--- config.mk ---
export PLATFORM = ihp-sg13g2
export DESIGN_NAME = multicycle_ctrl
export DESIGN_NICKNAME = d
export VERILOG_FILES = /design/src/rtl/multicycle_ctrl.sv
export SDC_FILE = /design/constraint.sdc
export NUM_CORES = 1
export LEC_CHECK = 0
export BUFFER_PORTS_ARGS = -buffer_cell sg13g2_buf_2
export CAP_MARGIN = 20
export CORE_AREA = 20 20 83 86
export CTS_CLUSTER_DIAMETER = 40
export CTS_CLUSTER_SIZE = 7
export DETAILED_ROUTE_END_ITERATION = 8
export DIE_AREA = 0 0 103 106
export GPL_TIMING_DRIVEN = 0
export PLACE_DENSITY_LB_ADDON = 0.1
export SYNTH_ARGS = -nofsm -noshare
export SYNTH_HDL_FRONTEND = slang
export SYNTH_SLANG_ARGS = --single-unit
--- constraint.sdc ---
create_clock -name clk -period 0.9 [get_ports clk]
set_clock_uncertainty 0.1 [all_clocks]
set_input_delay 0.09 -clock clk [delete_from_list [all_inputs] [get_ports clk]]
set_output_delay 0.09 -clock clk [all_outputs]
set_load 0.05 [all_outputs]
--- src/rtl/multicycle_ctrl.sv ---
// Multi-cycle MIPS main control: FETCH/DECODE/EXE/MEMRD/MEMWR/WB/BR sequencing, outputs combinational from state/op.
// Latency 2..5 cycles per instruction (j/illegal 2, beq 3, R/ori/lui/sw 4, lw 5); no backpressure, rst forces all write strobes low.
module multicycle_ctrl #(
  parameter logic [5:0] OP_RTYPE = 6'b000000,
  parameter logic [5:0] OP_ORI   = 6'b001101,
  parameter logic [5:0] OP_LUI   = 6'b001111,
  parameter logic [5:0] OP_LW    = 6'b100011,
  parameter logic [5:0] OP_SW    = 6'b101011,
  parameter logic [5:0] OP_BEQ   = 6'b000100,
  parameter logic [5:0] OP_J     = 6'b000010
) (
  input  logic       clk,
  input  logic       rst,
  input  logic [5:0] op,
  input  logic [5:0] funct,
  input  logic       zero,
  output logic       PCWr,
  output logic [1:0] NPCOp,
  output logic       IRWr,
  output logic       RegWr,
  output logic [1:0] RegDst,
  output logic [1:0] WDSel,
  output logic       ALUSrc,
  output logic [2:0] ALUOp,
  output logic [1:0] ExtOp,
  output logic       MemWr,
  output logic [2:0] state
);

  localparam logic [5:0] FN_ADDU = 6'b100001;
  localparam logic [5:0] FN_SUBU = 6'b100011;

  typedef enum logic [2:0] {
    FETCH  = 3'd0,
    DECODE = 3'd1,
    EXE    = 3'd2,
    MEMRD  = 3'd3,
    MEMWR  = 3'd4,
    WB     = 3'd5,
    BR     = 3'd6
  } state_t;

  state_t cur_st, nxt_st;

  logic is_rtype_ok;
  logic exe_legal;
  logic       alusrc_e;
  logic [2:0] aluop_e;
  logic [1:0] extop_e;
  logic       pcwr_i, irwr_i, regwr_i, memwr_i;

  assign is_rtype_ok = (op == OP_RTYPE) && ((funct == FN_ADDU) || (funct == FN_SUBU));
  assign exe_legal   = is_rtype_ok || (op == OP_ORI) || (op == OP_LUI) ||
                       (op == OP_LW) || (op == OP_SW);
  assign state = cur_st;

  always_ff @(posedge clk) begin
    if (rst) cur_st <= FETCH;
    else     cur_st <= nxt_st;
  end

  // Operand selects for the execute phase, reused while the memory cycle runs.
  always_comb begin
    alusrc_e = 1'b0;
    aluop_e  = 3'b000;
    extop_e  = 2'b00;
    case (op)
      OP_RTYPE: aluop_e = (funct == FN_SUBU) ? 3'b001 : 3'b000;
      OP_ORI: begin
        alusrc_e = 1'b1;
        aluop_e  = 3'b010;
      end
      OP_LUI: begin
        alusrc_e = 1'b1;
        extop_e  = 2'b10;
      end
      OP_LW, OP_SW: begin
        alusrc_e = 1'b1;
        extop_e  = 2'b01;
      end
      default: ;
    endcase
  end

  always_comb begin
    nxt_st  = cur_st;
    pcwr_i  = 1'b0;
    irwr_i  = 1'b0;
    regwr_i = 1'b0;
    memwr_i = 1'b0;
    NPCOp   = 2'b00;
    RegDst  = 2'b00;
    WDSel   = 2'b00;
    ALUSrc  = 1'b0;
    ALUOp   = 3'b000;
    ExtOp   = 2'b00;
    case (cur_st)
      FETCH: begin
        irwr_i = 1'b1;
        pcwr_i = 1'b1;
        nxt_st = DECODE;
      end
      DECODE: begin
        if (op == OP_J) begin
          pcwr_i = 1'b1;
          NPCOp  = 2'b10;
          nxt_st = FETCH;
        end else if (op == OP_BEQ) begin
          nxt_st = BR;
        end else if (exe_legal) begin
          nxt_st = EXE;
        end else begin
          nxt_st = FETCH;
        end
      end
      EXE: begin
        ALUSrc = alusrc_e;
        ALUOp  = aluop_e;
        ExtOp  = extop_e;
        if (op == OP_LW)      nxt_st = MEMRD;
        else if (op == OP_SW) nxt_st = MEMWR;
        else                  nxt_st = WB;
      end
      MEMRD: begin
        ALUSrc = alusrc_e;
        ALUOp  = aluop_e;
        ExtOp  = extop_e;
        nxt_st = WB;
      end
      MEMWR: begin
        ALUSrc  = alusrc_e;
        ALUOp   = aluop_e;
        ExtOp   = extop_e;
        memwr_i = 1'b1;
        nxt_st  = FETCH;
      end
      WB: begin
        regwr_i = 1'b1;
        RegDst  = (op == OP_RTYPE) ? 2'b01 : 2'b00;
        WDSel   = (op == OP_LW) ? 2'b01 : 2'b00;
        nxt_st  = FETCH;
      end
      BR: begin
        ALUOp = 3'b001;
        ExtOp = 2'b01;
        if (zero) begin
          pcwr_i = 1'b1;
          NPCOp  = 2'b01;
        end
        nxt_st = FETCH;
      end
      default: nxt_st = FETCH;
    endcase
  end

  // Reset squashes every architectural write in the same cycle.
  assign PCWr  = pcwr_i  & ~rst;
  assign IRWr  = irwr_i  & ~rst;
  assign RegWr = regwr_i & ~rst;
  assign MemWr = memwr_i & ~rst;

endmodule

--- ihp-sg13g2_excerpts/config.mk ---
# Some lines of ihp-sg13g2/config.mk
# A value set with ?= is a default, which the design's own settings replace.
export DONT_USE_CELLS += \
sg13g2_lgcp_1 \
sg13g2_sighold \
sg13g2_slgcp_1 \
sg13g2_dfrbp_2
export MIN_ROUTING_LAYER    ?= Metal2
export MAX_ROUTING_LAYER    ?= Metal5
--- ihp-sg13g2_excerpts/tech.lef ---
# Some lines of ihp-sg13g2/lef/sg13g2_tech.lef
LAYER Metal1
  TYPE ROUTING ;
  DIRECTION HORIZONTAL ;
  PITCH 0.42 ;
  WIDTH 0.16 ;
END Metal1
LAYER Metal2
  TYPE ROUTING ;
  DIRECTION VERTICAL ;
  PITCH 0.48 ;
  WIDTH 0.20 ;
END Metal2
LAYER Metal3
  TYPE ROUTING ;
  DIRECTION HORIZONTAL ;
  PITCH 0.42 ;
  WIDTH 0.20 ;
END Metal3
LAYER Metal4
  TYPE ROUTING ;
  DIRECTION VERTICAL ;
  PITCH 0.48 ;
  WIDTH 0.20 ;
END Metal4
LAYER Metal5
  TYPE ROUTING ;
  DIRECTION HORIZONTAL ;
  PITCH 0.42 ;
  WIDTH 0.20 ;
END Metal5
# Some lines of ihp-sg13g2/lef/sg13g2_stdcell.lef
SITE CoreSite
  CLASS CORE ;
  SIZE 0.48 BY 3.78 ;
END CoreSite
--- ihp-sg13g2_excerpts/setRC.tcl ---
# Some lines of ihp-sg13g2/setRC.tcl
# kohm/um and pF/um, for estimates until the routed wires are extracted.
set_layer_rc -layer Metal2 -resistance 2.53519E-03 -capacitance 1.69121E-04
set_layer_rc -layer Metal3 -resistance 1.54329E-03 -capacitance 1.82832E-04
set_layer_rc -layer Metal4 -resistance 6.31424E-04 -capacitance 1.66454E-04
set_layer_rc -layer Metal5 -resistance 6.84051E-04 -capacitance 8.57431E-05
set_wire_rc -signal -resistance 2.07259E-03 -capacitance 1.73072E-04
set_wire_rc -clock -resistance 2.48603E-03 -capacitance 1.44812E-04
--- ihp-sg13g2_excerpts/cells.lib ---
/* Parts of the Liberty data used for synthesis and timing (excerpt, values as in the source). It
   holds, for a selection of cell families, the type with the most instances after synthesis of the
   first run. Some cells of the worst setup path after synthesis of the first run are included.
   Delay tables are given for some arcs of that path, cut to the rows and columns near its slews and
   loads. Other cells, attributes and tables are omitted. */
/* ihp-sg13g2/lib/sg13g2_stdcell_typ_1p20V_25C.lib */
library (sg13g2_stdcell_typ_1p20V_25C) {
  delay_model : table_lookup;
  capacitive_load_unit (1,pf);
  leakage_power_unit : "1pW";
  time_unit : "1ns";
  voltage_unit : "1V";
  input_threshold_pct_fall : 50;
  input_threshold_pct_rise : 50;
  nom_temperature : 25;
  nom_voltage : 1.2;
  output_threshold_pct_fall : 50;
  output_threshold_pct_rise : 50;
  slew_lower_threshold_pct_fall : 20;
  slew_lower_threshold_pct_rise : 20;
  slew_upper_threshold_pct_fall : 80;
  slew_upper_threshold_pct_rise : 80;
  operating_conditions (sg13g2_stdcell_typ_1p20V_25C) {
    process : 1;
    temperature : 25;
    voltage : 1.2;
  }
  lu_table_template (TIMING_DELAY_7x7ds1) {
    variable_1 : input_net_transition;
    variable_2 : total_output_net_capacitance;
  }
  cell (sg13g2_buf_2) {
    area : 9.072;
    pin (X) {
      direction : "output";
      function : "A";
      max_capacitance : 0.6;
      timing () {
        related_pin : "A";
        timing_sense : positive_unate;
        timing_type : combinational;
        cell_fall (TIMING_DELAY_7x7ds1) {
          index_1 ("0.0186, 0.0966, 0.174");
          index_2 ("0.001, 0.0468, 0.078");
          values ( \
            "0.0610477, 0.122568, 0.157706", \
            "0.0973287, 0.160149, 0.195372", \
            "0.121182, 0.185907, 0.221283" \
          );
        }
      }
    }
    pin (A) {
      direction : "input";
      capacitance : 0.00261926;
    }
  }
  cell (sg13g2_dfrbpq_1) {
    area : 48.9888;
    cell_leakage_power : 510.516;
    pin (Q) {
      direction : "output";
      function : "IQ";
      max_capacitance : 0.3;
      timing () {
        related_pin : "CLK";
        timing_sense : non_unate;
        timing_type : rising_edge;
        cell_fall (TIMING_DELAY_7x7ds1) {
          index_1 ("0.0186, 0.0966, 0.174");
          index_2 ("0.039, 0.0648");
          values ( \
            "0.243731, 0.300859", \
            "0.281603, 0.338701", \
            "0.306819, 0.363899" \
          );
        }
      }
    }
    pin (CLK) {
      direction : "input";
      capacitance : 0.00276968;
    }
    pin (D) {
      direction : "input";
      capacitance : 0.00141962;
    }
    pin (RESET_B) {
      direction : "input";
      capacitance : 0.00508666;
    }
    ff (IQ,IQN) {
      clear : "RESET_B'";
      clocked_on : "CLK";
      next_state : "D";
    }
  }
  cell (sg13g2_nand2b_1) {
    area : 9.072;
    cell_leakage_power : 128.618;
    pin (Y) {
      direction : "output";
      function : "!(!A_N*B)";
      max_capacitance : 0.3;
      timing () {
        related_pin : "A_N";
        timing_sense : positive_unate;
        timing_type : combinational;
        cell_rise (TIMING_DELAY_7x7ds1) {
          index_1 ("0.6408, 1.263");
          index_2 ("0.039, 0.0648");
          values ( \
            "0.294552, 0.365985", \
            "0.361631, 0.432675" \
          );
        }
      }
    }
    pin (A_N) {
      direction : "input";
      capacitance : 0.00224218;
    }
    pin (B) {
      direction : "input";
      capacitance : 0.00302537;
    }
  }
  cell (sg13g2_nor4_1) {
    area : 10.8864;
    cell_leakage_power : 99.7618;
    pin (Y) {
      direction : "output";
      function : "!(A+B+C+D)";
      max_capacitance : 0.3;
      timing () {
        related_pin : "B";
        timing_sense : negative_unate;
        timing_type : combinational;
        cell_rise (TIMING_DELAY_7x7ds1) {
          index_1 ("0.0186, 0.0966");
          index_2 ("0.039, 0.0648");
          values ( \
            "0.561058, 0.863887", \
            "0.587948, 0.891238" \
          );
        }
      }
    }
    pin (A) {
      direction : "input";
      capacitance : 0.00298675;
    }
    pin (B) {
      direction : "input";
      capacitance : 0.003003;
    }
    pin (C) {
      direction : "input";
      capacitance : 0.00297233;
    }
    pin (D) {
      direction : "input";
      capacitance : 0.00283259;
    }
  }
  cell (sg13g2_o21ai_1) {
    area : 9.072;
    cell_leakage_power : 126.64;
    pin (Y) {
      direction : "output";
      function : "!((A1+A2)*B1)";
      max_capacitance : 0.3;
    }
    pin (A1) {
      direction : "input";
      capacitance : 0.00337155;
    }
    pin (A2) {
      direction : "input";
      capacitance : 0.0033406;
    }
    pin (B1) {
      direction : "input";
      capacitance : 0.00320963;
    }
  }
}
=== Word-level counts from Yosys, hierarchy flattened ===
Cells that the tools add are included.
W data, S select, Z words.

* Equal/unequal tests: 14
* Muxes and demuxes: 26
* Bitwise logic cells: 5
* Reduce and logical (&&, ||, !) cells: 11

{| class="wikitable"
|+ Operator list
! kind !! count
|-
| $eq A6 B6 Y1 const B || 4
|-
| $pmux W2 S2 || 4
|-
| $mux W1 || 14
|-
| $eq A6 B4 Y1 const B || 2
|-
| $pmux W3 S4 || 1
|-
| $eq A3 B3 Y1 const B || 3
|-
| $mux W3 || 3
|-
| $eq A3 B2 Y1 const B || 2
|-
| $eq A6 B2 Y1 const B || 1
|-
| $eq A6 B3 Y1 const B || 1
|-
| $logic_not A6 Y1 || 1
|-
| $pmux W3 S2 || 1
|-
| $logic_or A1 B1 Y1 || 5
|-
| $and A1 B1 Y1 || 4
|-
| $mux W2 || 2
|-
| $reduce_or A4 Y1 || 1
|-
| $eq A3 B1 Y1 const B || 1
|-
| $logic_not A3 Y1 || 1
|-
| $pmux W1 S3 || 1
|-
| $reduce_or A3 Y1 || 1
|-
| $reduce_or A2 Y1 || 1
|-
| $logic_and A1 B1 Y1 || 1
|-
| $not A1 Y1 || 1
|}

* Flip-flop bits (word level): 3
* Input bits: 15
* Output and inout port bits: 19
* Word-level logic and storage cells: 57

=== Depth between registers and ports, before layout ===
Gate-level depths: netlist of the first run.

* Depth after elaboration: 11
* Gate-level depth with buffers: 5
* Mapped depth without buffers: 4

=== Least setup slack after synthesis of the first run ===
No wires, ideal clock.

* Path kind: flip-flop to output port
* Start point: register cur_st[2], in the netlist state[2]
* End point: output PCWr
* Arrival: 1.532 ns
* Data required time: 0.710 ns
* Path slack: -0.822 ns
* Cell stages (with the launch flop): 4
* Path through: dfrbpq_1 > buf_2 > nor4_1 > nand2b_1

* Longest elaborated chain between the ends: 3
* Elaborated cells on any way between the ends: 5
* Those cells by class: eq/ne: 2; mux: 1; bitwise: 1; reduce/logical: 1

{| class="wikitable"
|+ Ends and longest elaborated chain
! item !! line !! source
|-
| from (decl) || 43 || <nowiki>state_t cur_st, nxt_st;</nowiki>
|-
| from (signal assigned) || 59 || <nowiki>else cur_st <= nxt_st;</nowiki>
|-
| $eq A3 B3 Y1 (tied with other cells) || 97 || <nowiki>case (cur_st)</nowiki>
|-
| $pmux W1 S3 * || 97 ||
|-
| $and A1 B1 Y1 * || 157 || <nowiki>assign PCWr = pcwr_i & ~rst;</nowiki>
|-
| to (decl) || 17 || <nowiki>output logic PCWr,</nowiki>
|}

Every way passes the cells marked *; elsewhere a longest branch is shown, timed or not.

=== Final worst setup path of the first run ===
Same ends and word-level chain as after synthesis.

=== Cells and area after synthesis of the first run, for the excerpt's cell types ===
{| class="wikitable"
|+ Instances and area
! cell !! count !! total area (sq um)
|-
| nand2b_1 || 7 || 63.5
|-
| nor4_1 || 5 || 54.4
|-
| o21ai_1 || 4 || 36.3
|-
| dfrbpq_1 || 3 || 147.0
|-
| buf_2 || 2 || 18.1
|-
| other types (19) || 43 || 426.3
|-
| total || 64 || 745.7
|}

=== Worst setup path after synthesis of the first run, arc by arc ===
No wires, ideal clock.

* Path kind: flip-flop to output port
* Clock arrival at the launching flip-flop: 0.0000 ns

{| class="wikitable"
|+ Arcs
! cell !! arc !! edge in and out !! slew at the input (ns) !! load (pF) !! arc delay (ns) !! arrival at the output (ns)
|-
| dfrbpq_1 || CLK->Q || rise->fall || 0.0000 || 0.0548 || 0.2697 || 0.2697
|-
| buf_2 || A->X || fall->fall || 0.1722 || 0.0382 || 0.1732 || 0.4429
|-
| nor4_1 || B->Y || fall->rise || 0.0726 || 0.0523 || 0.7356 || 1.1786
|-
| nand2b_1 || A_N->Y || rise->rise || 0.9083 || 0.0500 || 0.3538 || 1.5323
|}

* Arrival: 1.5323 ns
* Data required time: 0.7100 ns
* Path slack: -0.8223 ns

==> metrics.md, run 1 <==
| Metric | Value |
|---|---|
| Status | finished with violations |
| Failing checks | setup timing |
| Sequential fraction of the synthesis area | 0.197 |
| DIE AREA | 10900 sq um |
| Max-fanout violation count | 0 |
| Leak | 143 nW |
| Starting density of the core | 0.198 |
| DRT iter0 DRCs | 49 |
| Metal3 wire len | 1.27 mm |
| CP startpoint kind | flop |
| Top-level port count | 34 |
| Final hold viol count | 0 |
| Share of cells above drive strength 1 | 0.553 |
| Syn-to-layout area delta | 132% |
| DRC | 0 |
| Max-slew violation count | 0 |
| Max Cap Viol | 0 |
| Cts bufs inserted | 3 |
| CTS Sinks | 3 |
| WP data arrival | 930 ps |
| Floorplan core area | 3770 sq um |
| Worst slew margin | 0.890 |
| Critical Path Fanout Max | 6 |
| Worst-skew pair later-pin latency | 140 ps |
| Max reg flops | 3 |
| Via density | 4.80 |
| I/O Buffers | 30 |
| Largest net degree at the start of global routing | 8 |
| Drt wl/cell | 23.3 um |
| Area leader, netlist | dfrbpq_1 |
| WL Metal4 | 2 um |
| Clock root cell | buf_2 |
| Required @ worst endpoint | 710 ps |
| WL Metal2 | 1.81 mm |
| Final worst-path setup slack | -217 ps |
| Min Tclk post-route | 1120 ps |
| Placed Cells incl. Taps | 100 |
| R2R Setup Slk | -220 ps |
| Pre-CTS setup slack | -314 ps |
| Final HPWL DP | 2.13 mm |
| First-pass GRT wire length | 4.50 mm |
| Worst-path clk slew | 30 ps |
| Routed vias | 634 |
| N_taps | 0 |
| Unrepaired setup endpoints after global routing | true |
| Vias in the first global route | 717 |
| Post-synth top area share | 0.197 |
| N_diodes | 0 |
| Post-Syn Instances | 64 |
| Bufs on Longest Clock Path | 2 |
| Commonest non-fill, non-tap cell in the layout | buf_2 |
| Worst Hold Slack | 68.7 ps |
| Filler instances | 243 |
| All-Layer GR Usage | 0.0381 |
| Count of non-filler cells in the finished layout | 132 |
| Layout Nets | 148 |
| Register bit count reported by yosys | 3 |
| Most used flip-flop cell after synthesis | dfrbpq_1 |
| Yosys Warn Count | 1 |
| Post-Syn Area per Cell | 11.7 sq um |
| First drt pass iteration count | 4 |
| WL final | 3.08 mm |
| # rows | 16 |
| Worst VDD drop | 2.01 mV |
| Initial antenna violation count | 0 |
| Antenna-violating nets left | 0 |
| Most frequent cells in the layout | buf_2 (27), buf_1 (23), buf_8 (15), nand2b_1 (7), nor4_2 (7) |
| Chip height | 106 um |
| Synth area leaders | dfrbpq_1 (20%), nor4_2 (8.8%), nand2b_1 (8.5%) |
| Max Fclk | 0.895 GHz |
| CP endpoint kind | output port |
| Chip width | 103 um |
| CTS tree | built |
| Least-Margin Pin Slew | 276 ps |
| Crit path kind | flop to output port |
| Highest metal layer with signal wires | Metal4 |
| Hold WC Path Type | input pin to flop |
| Grt ovf | 0 |
| Placer congestion estimate | 0.537 |
| Pwr dens | 262 nW/um^2 |
| H-tree depth | 1 |
| Distinct cells, synth | 24 |
| Post-synthesis cell area | 746 sq um |
| Fin crit share | 1.24 |
| Final setup vio count | 15 |
-- path summary, 6_finish.rpt --
kind / startpoint / to / cells after the start
max reg2reg: state[2]$_SDFF_PP0_ / state[2]$_SDFF_PP0_ / 7
min reg2reg: state[2]$_SDFF_PP0_ / state[0]$_SDFF_PP0_ / 3
min: rst / state[2]$_SDFF_PP0_ / 2
max: state[2]$_SDFF_PP0_ / PCWr / 6
-- per-layer routing --
| metal | GRT usage | vias to the layer above |
|---|---|---|
| Metal2 | 0.0956 | 274 |
| Metal1 | - | 358 |
| Metal3 | 0.0616 | 2 |
| Metal5 | 0 | - |
| Metal4 | 0 | 0 |
-- worst max-delay path, cell delays in order (launching register included) --
cell and delay, ps:
dfrbpq_2 200, buf_8 80, buf_16 70, buf_2 80
nor4_2 130, nand2b_1 130, buf_8 100
-- where the power goes --
group	total, mW	internal (mW)	switching (mW)
Sequential	0.190	0.187	0.00342
Combinational	0.151	0.0671	0.0836
Clock	0.112	0.0683	0.0437
Total	0.453	0.322	0.131
-- cells by family (layout without fill, tap and decap cells) --
logic type / Yosys count / count (layout) / synth area share
flops: 3 / 3 / 0.197
simple gates: 43 / 43 / 0.608
compound gates: 8 / 8 / 0.0997
other cells: 2 / 6 / 0.0195
buf+inv: 8 / 72 / 0.0754
-- synthesized netlist by cell type, types with 2 or more instances --
master    count
nand3b_1      2
nand2_1       4
nand4_1       2
nand2b_1      7
buf_2         2
nor2b_1       5
a21oi_1       3
nor4_2        3
inv_1         3
nor4_1        5
nor3_1        5
o21ai_1       4
dfrbpq_1      3
and2_1        2
nor2_1        3
buf_1         3
-- stage by stage --
step / cell area (sq um) / setup TNS (ps) / utilization / power, mW
after CTS: 1600 / -2070 / 0.425 / 0.445
after global placement: 1120 / -2240 / 0.298 / 0.302
final: 1730 / -2560 / 0.458 / 0.453
after detailed placement: 1140 / -2900 / 0.301 / 0.303
after floorplan: 851 / -1950 / - / 0.258
after global routing: 1730 / -3510 / 0.458 / 0.481
-- what timing repair did --
action,4_1_cts,5_1_grt
resized for setup,39,13
setup buffers,23,10
hold buffers,0,0
pin swaps,13,11
endpoints found under the setup margin,16,16
-- cell type report --
cell class | count | area [sq um] | area share
Inverter | 3 | 16.3 | 0.00944
Clock buffer | 3 | 27.2 | 0.0157
Multi-Input combinational cell | 51 | 640 | 0.370
Clock inverter | 1 | 5.44 | 0.00315
Buffer | 5 | 68.9 | 0.0399
Sequential cell | 3 | 152 | 0.0881
Tie cell | 6 | 43.5 | 0.0252
Timing Repair Buffer | 60 | 775 | 0.448
No activity file was read; power rests on OpenSTA's default activity.
==> run 2, diff against run 1 <==
==> constraint.sdc (replaced) <==
create_clock -name clk -period 0.9 [get_ports clk]
set_clock_uncertainty 0.1 [all_clocks]
set_input_delay 0.135 -clock clk [delete_from_list [all_inputs] [get_ports clk]]
set_output_delay 0.135 -clock clk [all_outputs]
set_load 0.05 [all_outputs]
==> run 2 against run 1 <==
Compared with the run above:
- the flow still finishes with violations (setup timing)
- non-clock buffer count down 7
- first-iteration DRC count down 43%
- setup slack worse by 37 ps
- clock power about the same
- hold slack better by 38 ps
- largest power group unchanged
- clock-buffer cell count unchanged
- sequential cell count unchanged
- via count down 2.7%
- critical path type unchanged
- core utilization unchanged
- largest cell class unchanged
- wire length down 9.5%
- total power up 1.6%
==> metrics.md, run 2 (synthesized netlist as in run 1, its figures left out) <==
| Metric | Value |
|---|---|
| Cell area after layout | 1730 sq um (unchanged) |
| Filler instances | 246 (+1.2%) |
| Final worst-path setup slack | -255 ps (-37.5 ps) |
| CP startpoint kind | flop |
| Chip height | 106 um (unchanged) |
| Final HPWL DP | 2.09 mm (-1.8%) |
| H-tree depth | 1 (unchanged) |
| Placer congestion estimate | 0.530 (-1.3%) |
| Largest net degree at the start of global routing | 9 (+1) |
| Final hold viol count | 0 (unchanged) |
| Max Cap Viol | 0 (unchanged) |
| Placed Cells incl. Taps | 100 (unchanged) |
| CP endpoint kind | output port |
| Clock root cell | buf_2 |
| Chip width | 103 um (unchanged) |
| Starting density of the core | 0.198 (unchanged) |
| Floorplan core area | 3770 sq um (unchanged) |
| CP max stage delay | 200 ps (about the same) |
| Syn-to-layout area delta | 132% (unchanged) |
| Pwr dens | 266 nW/um^2 (+1.6%) |
| Crit-path cells | buf_8 -> buf_16 -> nor2b_2 -> nand2_2 -> nor4_2 -> buf_8 |
| Leak | 144 nW (+0.80%) |
| Placed Area | 1150 sq um (+1.3%) |
| N_diodes | 0 (unchanged) |
| Top-level port count | 34 (unchanged) |
| I/O Buffers | 30 (unchanged) |
| Antenna-violating nets left | 0 (unchanged) |
| # rows | 16 (unchanged) |
| WL final | 2.79 mm (-9.5%) |
| Via density | 4.94 (+2.8%) |
| Max-slew violation count | 0 (unchanged) |
| Required @ worst endpoint | 660 ps (-50 ps) |
| Cell mode on critical path | buf_8 |
| Hold WC Path Type | input pin to flop |
| DRT iter0 DRCs | 28 (-43%) |
| Bufs on Longest Clock Path | 2 (unchanged) |
| Final setup vio count | 15 (unchanged) |
| Fin crit share | 1.28 (+0.0416) |
| Failing checks | setup timing |
| Layout Nets | 141 (-4.7%) |
| Vias in the first global route | 668 (-6.8%) |
| Share of cells above drive strength 1 | 0.536 (-0.0170) |
| Commonest non-fill, non-tap cell in the layout | buf_1 |
| Critical Path Fanout Max | 4 (-2) |
| Routed vias | 617 (-2.7%) |
| Unrepaired setup endpoints after global routing | true |
| Worst-path clk slew | 30 ps (about the same) |
| Most frequent cells in the layout | buf_1 (21), buf_2 (18), buf_8 (16), nand2b_1 (7), nor4_2 (7) |
| All-Layer GR Usage | 0.0349 (-0.00318) |
| DRC | 0 (unchanged) |
| Final setup TNS | -2880 ps (-318 ps) |
| Initial antenna violation count | 0 (unchanged) |
| Least-Margin Pin Slew | 274 ps (-1.60 ps) |
| Fin util | 0.458 (unchanged) |
| Min Tclk post-route | 1150 ps (+37.5 ps) |
| Worst Hold Slack | 107 ps (+38.1 ps) |
| CTS tree | built |
| First-pass GRT wire length | 4.13 mm (-8.2%) |
| N_taps | 0 (unchanged) |
| First drt pass iteration count | 2 (-2) |
| Slowest CP cell | dfrbpq_2 |
| CTS Sinks | 3 (unchanged) |
| Worst VDD drop | 6.50 mV (+220%) |
| Cts bufs inserted | 3 (unchanged) |
| DIE AREA | 10900 sq um (unchanged) |
| Max reg flops | 3 (unchanged) |
| Grt ovf | 0 (unchanged) |
| Worst slew margin | 0.891 (about the same) |
| Worst-skew pair later-pin latency | 140 ps (about the same) |
| Max-fanout violation count | 0 (unchanged) |
| WP data arrival | 920 ps (about the same) |
| Max Fclk | 0.866 GHz (-3.2%) |
| Status | finished with violations |
| Drt wl/cell | 22.3 um (-4.4%) |
| Count of non-filler cells in the finished layout | 125 (-5.3%) |
| Crit path kind | flop to output port |
==> run 2: cell count changes in the layout (fill, tap and decap cells not counted), sizes merged <==
cell  before  now
buf       68   61
==> run 2: cell type report <==
type	instances	area, sq um	share of cell area
repair buffers	53	777	0.449
clock inverters	1	5.44	0.00315
clock buffers	3	27.2	0.0157
tie cells	6	43.5	0.0252
multi-input cells	51	639	0.369
flip-flops and latches	3	152	0.0881
plain buffers	5	68.9	0.0399
inverters	3	16.3	0.00944
==> run 2: metrics by stage <==
| stage | power (mW) | setup slack, ps |
|---|---|---|
| 2_1_floorplan | 0.259 | -504 |
| 3_3_place_gp | 0.304 | -346 |
| 3_5_place_dp | 0.305 | -386 |
| 4_1_cts | 0.449 | -261 |
| 5_1_grt | 0.491 | -319 |
| 6_report | 0.460 | -255 |
==> run 2: final timing paths <==
| check | from | endpoint | slack [ps] | cells after the start |
|---|---|---|---|---|
| worst min-delay path | rst | state[0]$_SDFF_PP0_ | 110 | 2 |
| worst max-delay path | state[1]$_SDFF_PP0_ | RegDst[0] | -250 | 6 |
| worst min register to register | state[2]$_SDFF_PP0_ | state[0]$_SDFF_PP0_ | 430 | 4 |
| worst max register to register | state[0]$_SDFF_PP0_ | state[1]$_SDFF_PP0_ | -90 | 4 |
==> run 2: critical path: cells and delay by family (launching register included) <==
kind	cells	cell delay, ps
flops	1	200
buf+inv	3	280
simple gates	3	300
==> run 2: per-layer routing <==
metal | GRT usage | wire length, um | vias up
Metal4 | 0 | 0 | 0
Metal3 | 0.0602 | 1320 | 0
Metal2 | 0.0823 | 1470 | 274
Metal5 | 0 | 0 | -
Metal1 | - | - | 343
==> run 2: repair_timing <==
item / CTS / global route
resized for setup: 40 / 7
setup buffers: 25 / 10
endpoints found under the setup margin: 16 / 16
hold buffers: 0 / 0
pin swaps: 11 / 8
==> run 2: report_power, final <==
| part | internal (mW) | switching (mW) |
|---|---|---|
| clock | 0.0683 | 0.0439 |
| combinational | 0.0776 | 0.0803 |
| sequential | 0.187 | 0.00337 |
==> run 3, diff against run 2 <==
- REMOVE_ABC_BUFFERS: not set -> 1
==> run 3 against run 2 <==
Compared with the run above:
- hold slack got worse by 3.2 ps
- combinational power hardly changed
- setup slack got worse by 74 ps
- first-iteration DRC count grew 29%
- sequential cell count did not move
- total power fell by 0.17%
- wire length grew 4.7%
- register-to-register slack about the same
- largest power group unchanged
- die area is the same
- critical path depth grew 1
- the run still ends with setup timing unresolved
- fmax down 6.0%
- critical endpoint is now PCWr
- largest cell class unchanged
==> metrics.md, run 3 (synthesized netlist as in run 1, its figures left out) <==
| Metric | Value |
|---|---|
| Status | finished with violations |
| N_taps | 0 (unchanged) |
| CP startpoint kind | flop |
| Critical Path Fanout Max | 3 (-1) |
| Drt wl/cell | 23.9 um (+7.3%) |
| Chip height | 106 um (unchanged) |
| Max-slew violation count | 0 (unchanged) |
| DRC | 0 (unchanged) |
| Unrepaired setup endpoints after global routing | true |
| Vias in the first global route | 678 (+1.5%) |
| Initial antenna violation count | 0 (unchanged) |
| WL final | 2.92 mm (+4.7%) |
| H-tree depth | 1 (unchanged) |
| # rows | 16 (unchanged) |
| Final setup vio count | 15 (unchanged) |
| Cts bufs inserted | 3 (unchanged) |
| Worst slew margin | 0.895 (+0.00437) |
| I/O Buffers | 30 (unchanged) |
| Worst-path clk slew | 30 ps (about the same) |
| Via density | 5.15 (+4.3%) |
| DIE AREA | 10900 sq um (unchanged) |
| Most frequent cells in the layout | buf_1 (19), buf_8 (16), buf_2 (14), buf_4 (8) |
| CP endpoint kind | output port |
| Hold Buf Count CTS | 0 (unchanged) |
| Clock root cell | buf_2 |
| Worst Hold Slack | 104 ps (-3.25 ps) |
| Antenna-violating nets left | 0 (unchanged) |
| Share of cells above drive strength 1 | 0.500 (-0.0360) |
| WP data arrival | 990 ps (+70 ps) |
| Starting density of the core | 0.198 (unchanged) |
| Chip width | 103 um (unchanged) |
| Grt ovf | 0 (unchanged) |
| Total Power | 0.459 mW (-0.17%) |
| Syn-to-layout area delta | 119% |
| All-Layer GR Usage | 0.0368 (+0.00193) |
| Fin crit share | 1.36 (+0.0820) |
| Least-Margin Pin Slew | 264 ps (-11.0 ps) |
| Largest net degree at the start of global routing | 9 (unchanged) |
| Min Tclk post-route | 1230 ps (+73.8 ps) |
| Failing checks | setup timing |
| Routed vias | 628 (+1.8%) |
| Bufs on Longest Clock Path | 2 (unchanged) |
| Final HPWL DP | 1.98 mm (-5.5%) |
| Layout Nets | 138 (-2.1%) |
| Top-level port count | 34 (unchanged) |
| First-pass GRT wire length | 4.35 mm (+5.2%) |
| Hold WC Path Type | input pin to flop |
| Final hold viol count | 0 (unchanged) |
| CTS Sinks | 3 (unchanged) |
| DRT iter0 DRCs | 36 (+29%) |
| Worst VDD drop | 1.23 mV (-81%) |
| First drt pass iteration count | 4 (+2) |
| CTS tree | built |
| Floorplan core area | 3770 sq um (unchanged) |
| Placer congestion estimate | 0.531 (+0.28%) |
| Commonest non-fill, non-tap cell in the layout | buf_1 |
| Worst-skew pair later-pin latency | 140 ps (about the same) |
| N_diodes | 0 (unchanged) |
| Crit path kind | flop to output port |
| Final worst-path setup slack | -328 ps (-73.8 ps) |
| Max Cap Viol | 0 (unchanged) |
| Max reg flops | 3 (unchanged) |
| Max-fanout violation count | 0 (unchanged) |
| Required @ worst endpoint | 660 ps (about the same) |
| Max Fclk | 0.814 GHz (-6.0%) |
| Pwr dens | 281 nW/um^2 (+5.5%) |
| Leak | 148 nW (+2.4%) |
[run 3: cell count changes in the layout (fill, tap and decap cells not counted), sizes merged]
cell / delta
buf: -3
[run 3: final cells by class]
type | instances | area (sq um)
Fill cell | 250 | 2140
Timing Repair Buffer | 55 | 777
Multi-Input combinational cell | 51 | 615
Sequential cell | 3 | 152
Tie cell | 6 | 43.5
Clock buffer | 3 | 27.2
Inverter | 3 | 16.3
Clock inverter | 1 | 5.44
[run 3: repair_timing]
item	CTS	global route
hold endpoints to repair	0	0
endpoints found under the setup margin	15	16
gates resized for setup	48	11
setup buffers	15	7
pin swaps	14	10
[run 3: stage by stage]
stage               setup WS [ps]  TNS (ps)   util  cells  instance area [sq um]
floorplan                    -831     -6170      -     63                    735
CTS                          -332     -2980  0.396    116                   1500
global placement             -513     -4070  0.267     93                   1010
detailed placement           -521     -3840  0.275     97                   1040
finish                       -328     -3090  0.434    122                   1640
global route                 -393     -4090  0.434    122                   1640
[run 3: worst paths after layout]
check                                          from  cells after the start  slack [ps]                   to
worst max-delay path            state[2]$_SDFF_PP0_                      7        -330                 PCWr
worst min-delay path                            rst                      2         100  state[2]$_SDFF_PP0_
worst max register to register  state[1]$_SDFF_PP0_                      6        -100  state[2]$_SDFF_PP0_
worst min register to register  state[2]$_SDFF_PP0_                      2         310  state[0]$_SDFF_PP0_
[run 3: layer usage]
| metal | track usage | routed length [um] |
|---|---|---|
| Metal4 | 0 | 57 |
| Metal2 | 0.0961 | 1660 |
| Metal3 | 0.0569 | 1210 |
| Metal5 | 0 | 0 |
[run 3: critical path, stage by stage (launching register included)]
cell	delay, ps
dfrbpq_2	190
buf_8	70
nor2b_2	130
buf_2	110
and3_1	120
o21ai_1	60
nand2b_1	70
buf_8	100
[run 3: report_power, final]
group          switching, mW  internal, mW
registers            0.00355         0.187
logic                 0.0801        0.0774
clock network         0.0434        0.0683
total                  0.127         0.332
